[config.mk]
export PLATFORM = asap7
export DESIGN_NAME = const_load_seq_flat
export DESIGN_NICKNAME = d
export VERILOG_FILES = /design/src/rtl/charis_isa_pkg.sv /design/src/rtl/const_load_seq_if.sv /design/src/rtl/const_split_classify.sv /design/src/rtl/const_load_seq.sv /design/src/flat_wrapper.sv
export SDC_FILE = /design/constraint.sdc
export NUM_CORES = 1
export LEC_CHECK = 0
export BUFFER_PORTS_ARGS = -buffer_cell BUFx4_ASAP7_75t_R
export CORE_MARGIN = 1
export CORE_UTILIZATION = 44
export CORNER = TC
export CTS_BUF_LIST = BUFx4_ASAP7_75t_R BUFx8_ASAP7_75t_R BUFx16f_ASAP7_75t_R
export DETAILED_ROUTE_END_ITERATION = 10
export PLACE_DENSITY = 0.71
export RECOVER_POWER = 25
export SETUP_SLACK_MARGIN = 20.0
export SLEW_MARGIN = 0
export SYNTH_ARGS = -nofsm -noshare
export SYNTH_HDL_FRONTEND = slang
export SYNTH_HIERARCHICAL = 1
export SYNTH_MINIMUM_KEEP_SIZE = 0
export SYNTH_SLANG_ARGS = --single-unit
[constraint.sdc]
# times in ps, capacitances in fF
create_clock -name clk -period 390 [get_ports clk]
set_input_delay 39 -clock clk [delete_from_list [all_inputs] [get_ports clk]]
set_output_delay 39 -clock clk [all_outputs]
set_load 0.5 [all_outputs]
[src/rtl/charis_isa_pkg.sv]
// Shared ISA definitions for the constant loader: opcodes, instruction field
// positions, sequencer states and the constant-split classification.
package charis_isa_pkg;

    localparam logic [5:0] OPC_LI  = 6'b111000;
    localparam logic [5:0] OPC_LUI = 6'b111001;
    localparam logic [5:0] OPC_ORI = 6'b110011;

    localparam int OPC_MSB = 31;
    localparam int OPC_LSB = 26;
    localparam int RS_MSB  = 25;
    localparam int RS_LSB  = 21;
    localparam int RD_MSB  = 20;
    localparam int RD_LSB  = 16;
    localparam int IMM_MSB = 15;
    localparam int IMM_LSB = 0;

    typedef enum logic [1:0] {
        IDLE,
        EMIT_ONE,
        EMIT_HI,
        EMIT_LO
    } seq_state_e;

    // Which immediate form rebuilds the constant; ordered by priority.
    typedef enum logic [1:0] {
        SPLIT_LI,
        SPLIT_ORI,
        SPLIT_LUI,
        SPLIT_TWO
    } split_case_e;

    // Packs the immediate-form instruction fields into one word.
    function automatic logic [31:0] make_instr(
        input logic [5:0]  opc,
        input logic [4:0]  rs,
        input logic [4:0]  rd,
        input logic [15:0] imm
    );
        logic [31:0] word;
        word = '0;
        word[OPC_MSB:OPC_LSB] = opc;
        word[RS_MSB:RS_LSB]   = rs;
        word[RD_MSB:RD_LSB]   = rd;
        word[IMM_MSB:IMM_LSB] = imm;
        return word;
    endfunction

endpackage

[src/rtl/const_load_seq_if.sv]
// Request/response bundle between the constant source, the loader and the
// instruction memory write port.
interface const_load_seq_if;

    logic        in_valid;
    logic        in_ready;
    logic [31:0] in_value;
    logic [4:0]  in_rd;
    logic        out_valid;
    logic        out_ready;
    logic [31:0] out_instr;
    logic        out_last;

    // Constant source / instruction consumer side.
    modport master (
        output in_valid, in_value, in_rd, out_ready,
        input  in_ready, out_valid, out_instr, out_last
    );

    // Loader side.
    modport slave (
        input  in_valid, in_value, in_rd, out_ready,
        output in_ready, out_valid, out_instr, out_last
    );

endinterface

[src/rtl/const_split_classify.sv]
// Decides how a 32-bit constant is rebuilt by the decode-side immediate
// extender and splits it into upper and lower 16-bit immediates.
module const_split_classify
    import charis_isa_pkg::*;
(
    input  logic [31:0] value,
    output split_case_e split_case,
    output logic [15:0] hi_imm,
    output logic [15:0] lo_imm
);

    // Sign-extend wins over zero-fill so that small values, including zero,
    // always use li; lui alone only when the low half is empty.
    always_comb begin
        hi_imm = value[31:16];
        lo_imm = value[15:0];
        if (value[31:16] == {16{value[15]}}) begin
            split_case = SPLIT_LI;
        end else if (value[31:16] == 16'h0000) begin
            split_case = SPLIT_ORI;
        end else if (value[15:0] == 16'h0000) begin
            split_case = SPLIT_LUI;
        end else begin
            split_case = SPLIT_TWO;
        end
    end

endmodule

[src/rtl/const_load_seq.sv]
// Turns a constant request into one or two immediate-form instruction words
// for a destination register, with valid/ready on both sides.
module const_load_seq
    import charis_isa_pkg::*;
#(
    parameter int CNT_W = 16
) (
    input  logic             clk,
    input  logic             rst_n,
    const_load_seq_if.slave  bus,
    output logic [CNT_W-1:0] instr_count
);

    seq_state_e  state_q;
    seq_state_e  state_d;
    split_case_e split_case;
    logic [15:0] hi_imm;
    logic [15:0] lo_imm;
    logic [15:0] lo_q;
    logic [4:0]  rd_q;
    logic [31:0] instr_q;
    logic        last_q;
    logic [31:0] first_word;
    logic [31:0] second_word;
    logic        accept;
    logic        fire;

    const_split_classify u_classify (
        .value      (bus.in_value),
        .split_case (split_case),
        .hi_imm     (hi_imm),
        .lo_imm     (lo_imm)
    );

    assign accept        = bus.in_valid && (state_q == IDLE);
    assign fire          = (state_q != IDLE) && bus.out_ready;
    assign bus.in_ready  = (state_q == IDLE);
    assign bus.out_valid = (state_q != IDLE);
    assign bus.out_instr = instr_q;
    assign bus.out_last  = last_q;

    // The second word ORs the low half into the register lui just loaded.
    assign second_word = make_instr(OPC_ORI, rd_q, rd_q, lo_q);

    // First word is chosen from the live request so it can be registered at accept.
    always_comb begin
        first_word = '0;
        case (split_case)
            SPLIT_LI:  first_word = make_instr(OPC_LI,  5'd0, bus.in_rd, lo_imm);
            SPLIT_ORI: first_word = make_instr(OPC_ORI, 5'd0, bus.in_rd, lo_imm);
            default:   first_word = make_instr(OPC_LUI, 5'd0, bus.in_rd, hi_imm);
        endcase
    end

    // Sequencer state register.
    always_ff @(posedge clk or negedge rst_n) begin
        if (!rst_n) begin
            state_q <= IDLE;
        end else begin
            state_q <= state_d;
        end
    end

    // Next state: each emit state only advances on a consumer handshake.
    always_comb begin
        state_d = state_q;
        case (state_q)
            IDLE: begin
                if (accept) begin
                    state_d = (split_case == SPLIT_TWO) ? EMIT_HI : EMIT_ONE;
                end
            end
            EMIT_ONE: if (bus.out_ready) state_d = IDLE;
            EMIT_HI:  if (bus.out_ready) state_d = EMIT_LO;
            EMIT_LO:  if (bus.out_ready) state_d = IDLE;
            default:  state_d = IDLE;
        endcase
    end

    // Output word and captured request; held unchanged while the consumer stalls.
    always_ff @(posedge clk or negedge rst_n) begin
        if (!rst_n) begin
            lo_q    <= '0;
            rd_q    <= '0;
            instr_q <= '0;
            last_q  <= 1'b0;
        end else if (accept) begin
            lo_q    <= lo_imm;
            rd_q    <= bus.in_rd;
            instr_q <= first_word;
            last_q  <= (split_case != SPLIT_TWO);
        end else if (fire) begin
            if (state_q == EMIT_HI) begin
                instr_q <= second_word;
                last_q  <= 1'b1;
            end else begin
                last_q  <= 1'b0;
            end
        end
    end

    // Running total of words handed off; wraps silently.
    always_ff @(posedge clk or negedge rst_n) begin
        if (!rst_n) begin
            instr_count <= '0;
        end else if (fire) begin
            instr_count <= instr_count + 1'b1;
        end
    end

endmodule

[src/flat_wrapper.sv]
// flat-port wrapper written by rule: the top's interface ports become plain ports
module const_load_seq_flat import charis_isa_pkg::*;
#(
    parameter int CNT_W = 16
)
  (clk, rst_n, instr_count, bus_in_valid, bus_in_value, bus_in_rd, bus_out_ready, bus_in_ready, bus_out_valid, bus_out_instr, bus_out_last);
  const_load_seq_if bus_i ();
  input  logic clk;
  input  logic rst_n;
  output logic [CNT_W-1:0] instr_count;
  input wire logic [$bits(bus_i.in_valid)-1:0] bus_in_valid;
  input wire logic [$bits(bus_i.in_value)-1:0] bus_in_value;
  input wire logic [$bits(bus_i.in_rd)-1:0] bus_in_rd;
  input wire logic [$bits(bus_i.out_ready)-1:0] bus_out_ready;
  output wire logic [$bits(bus_i.in_ready)-1:0] bus_in_ready;
  output wire logic [$bits(bus_i.out_valid)-1:0] bus_out_valid;
  output wire logic [$bits(bus_i.out_instr)-1:0] bus_out_instr;
  output wire logic [$bits(bus_i.out_last)-1:0] bus_out_last;
  assign bus_i.in_valid = bus_in_valid;
  assign bus_i.in_value = bus_in_value;
  assign bus_i.in_rd = bus_in_rd;
  assign bus_i.out_ready = bus_out_ready;
  assign bus_in_ready = bus_i.in_ready;
  assign bus_out_valid = bus_i.out_valid;
  assign bus_out_instr = bus_i.out_instr;
  assign bus_out_last = bus_i.out_last;
  const_load_seq #(.CNT_W(CNT_W)) u_core (.clk(clk), .rst_n(rst_n), .bus(bus_i), .instr_count(instr_count));
endmodule
==> results by group <==
Floorplan
  – Die W: 13.4 um
  – Initial Util: 45.3%
  – I/O pins: 92
  – Total die area: 179 um2
  – # rows: 41
  – Core area: 126 um2
  – Chip height: 13.4 um

Logic synthesis
  – FFs w/ async S/R, synth: 100%
  – Syn. warnings: 34
  – Cell area after synthesis: 56.9 um2
  – FF+latch count, synth: 70
  – Main synth FF type: DFFASRHQNx1
  – Mapped Cells: 405
  – Sequential share of the synthesized area: 46.7%
  – Avg Inst Size Synth: 0.140 um2
  – Synth cell types: 28

Power and ir drop
  – Switch Pwr: 0.363 mW
  – Flop pwr share: 41.0%
  – Switch share: 34.4%
  – Clk pwr share: 13.0%
  – Pint: 0.693 mW
  – Peak supply drop: 3530 uV
  – Logic pwr share: 46.0%
  – Pwr Density: 15,200 nW/um2
  – Leakage Power: 45.1 nW

Clock tree
  – TritonCTS clock tree: done
  – CTS clk-pin slew, worst paths: 21 ps
  – Clock root buffer: BUFx4
  – Max clock buf depth: 2
  – Worst skew pair latency: 62 ps
  – CTS resizes: 0
  – CTS Buf Count: 9
  – Post-CTS Setup Bufs: 0
  – Clk sinks: 70
  – H-tree depth: 3
  – Hold bufs inserted after CTS: 0

Worst setup path
  – WS Path Type: flip-flop to primary output
  – Arr. time, crit path: 282 ps
  – Max incr delay on CP: 93 ps
  – Endpoint class of the critical path: primary output
  – Worst R2R Path Depth: 5
  – Startpoint types: flip-flop
  – CP delay by family, top: flip-flops
  – Crit path max fanout: 25
  – Crit Reg-Reg Startpoint: u_core/state_q[1]
  – Worst path slowest cell: DFFASRHQNx1
  – Reg2Reg Setup Slack: 74 ps
  – Reg-to-reg critical path endpoint: u_core/instr_count[15]
  – CP Buf/Inv Count: 3
  – WP data required: 351 ps
  – Critical Path Source: u_core/state_q[1]
  – Crit-path cells: NAND2x2 > INVx3 > BUFx3 > BUFx4

Finish
  – Final Cell Area: 69.5 um2
  – Nets@finish: 569
  – Share of cells above drive strength 1: 28.8%
  – # diodes: 0
  – Post-route insts no fill: 613
  – Most common cell after layout, fill and taps aside: BUFx4
  – Area growth from synthesis to layout: 22.3%
  – Most frequent cells in the layout: BUFx4, DFFASRHQNx1, TIEHIx1, INVx1, AO21x1

Worst hold path
  – Origin of the worst min-delay path: bus_in_rd[4]
  – WHS Endpoint: u_core/rd_q[4]
  – Worst hold path class: input pin to flip-flop
  – Hold depth: 2

Place
  – Dpl cells: 598
  – Dpl hpwl: 885 um
  – Port bufs: 90
  – Cell Area, Placed: 68.0 um2
  – RePlAce Congestion: 0.562
  – Worst slack, placed: 42.9 ps

Drt
  – Final wirelength: 1.20 mm
  – # DRC: 0
  – Vias per cell: 6.68
  – Wirelength per Cell: 1.96 um
  – 1st-iter DRT viols: 99
  – Vias: 4,095
  – Antenna viol nets, final: 0
  – DRT Pass-1 Iters: 4

STA
  – Slew headroom: -4.73%
  – Worst-margin pin slew: 335 ps
  – RSZ-0062 raised after global routing: no
  – Setup violations, final: 0
  – Setup TNS: 0 ps
  – Final worst path period share: 82.4%
  – Tmin final: 321 ps
  – Clock Skew: 3.93 ps
  – Final setup margin: 68.8 ps
  – Final Slew Violations: 62
  – Final Hold Vio Count: 0
  – FMAX: 3110 MHz

Global route
  – Remaining global-route overflow: 0
  – Vias in the first global route: 3,894
  – First-pass GRT wire length: 1.94 mm
  – Largest net degree at the start of global routing: 71
  – Gr usage total: 8.49%

Outcome
  – Failing checks: slew limit
  – Status: finished with violations

Flow run
  – Max Cap Violations: 0
## flip-flops by register name (all words and copies together) (netlist names)
signal                count
u_core/bus.out_last       1
u_core/lo_q              16
u_core/instr_count       16
u_core/bus.out_instr     30
u_core/rd_q               5
u_core/state_q            2
## worst max path at each step
stage,endpoint,slack [ps],cells after the start
after floorplan,u_core/bus.out_instr[10],37,9
after global placement,u_core/bus.out_instr[13],49,9
after detailed placement,u_core/bus.out_instr[9],43,9
after CTS,bus_in_ready,72,4
after global routing,bus_in_ready,61,4
final,bus_in_ready,69,4
## layout make-up
class                      count  area, um2
clock buffer                  13       1.47
clock inverter                 1     0.0729
fill                         684       56.0
inverter                      56       2.48
multi-input combinational    219       23.4
sequential                    70       26.5
tap                           82       2.39
tie                           71       3.11
timing repair buffer         101       10.1
## cells by family after synthesis
group                     Yosys count  synth area share [%]
other                               2                 0.154
AOI/OAI and AO/OA                 101                  20.1
and+or+nand+nor                   107                  17.7
DFF                                70                  46.7
buffers and inverters             114                  12.1
xor gates and xnor gates           11                  3.26
## Yosys cell counts, types with 2 or more instances
cell type    number  share of area, %
OA21x2            7               1.3
BUFx2            56               7.2
AND4x1           18               3.2
AND3x1            3              0.46
NAND2x1           7               1.1
DFFASRHQNx1      70                47
OAI21x1          22               4.5
AO221x1          17               4.4
BUFx6f            2              0.51
OR3x1            12               1.8
OR5x1             6               1.2
AND2x2           22               3.4
AND5x1            2              0.41
AO32x1            5               1.0
XNOR2x2           5               1.4
NOR2x1           24               3.7
AO21x1           26               4.0
OR4x1            10               1.8
XNOR2x1           6               1.8
INVx1            55               4.2
AOI21x1          23               4.7
## through the flow
step	hold WS (ps)	power, mW	utilization (%)
3_3_place_gp	56.6	0.917	54.1
5_1_grt	0.684	1.10	55.4
2_1_floorplan	17.8	0.762	-
4_1_cts	2.33	1.06	55.4
3_5_place_dp	58.5	0.924	54.1
6_report	4.59	1.06	55.4
## per-layer routing
| layer | wire length [um] | global-route usage (%) | vias up |
|---|---|---|---|
| M7 | 0 | 0 | - |
| M6 | 0 | 0 | 0 |
| M5 | 50 | 3.73 | 0 |
| M4 | 104 | 2.32 | 49 |
| M3 | 564 | 16.0 | 261 |
| M2 | 479 | 20.0 | 2278 |
| M1 | - | - | 1507 |
## power by group through the flow
stage / clock (mW) / sequential (mW) / combinational, mW
after floorplan: 0 / 0.422 / 0.339
after global placement: 0 / 0.435 / 0.482
after detailed placement: 0 / 0.438 / 0.487
after CTS: 0.139 / 0.432 / 0.489
after global routing: 0.146 / 0.439 / 0.513
final: 0.137 / 0.433 / 0.486
Power figures use the tool's default switching activity.
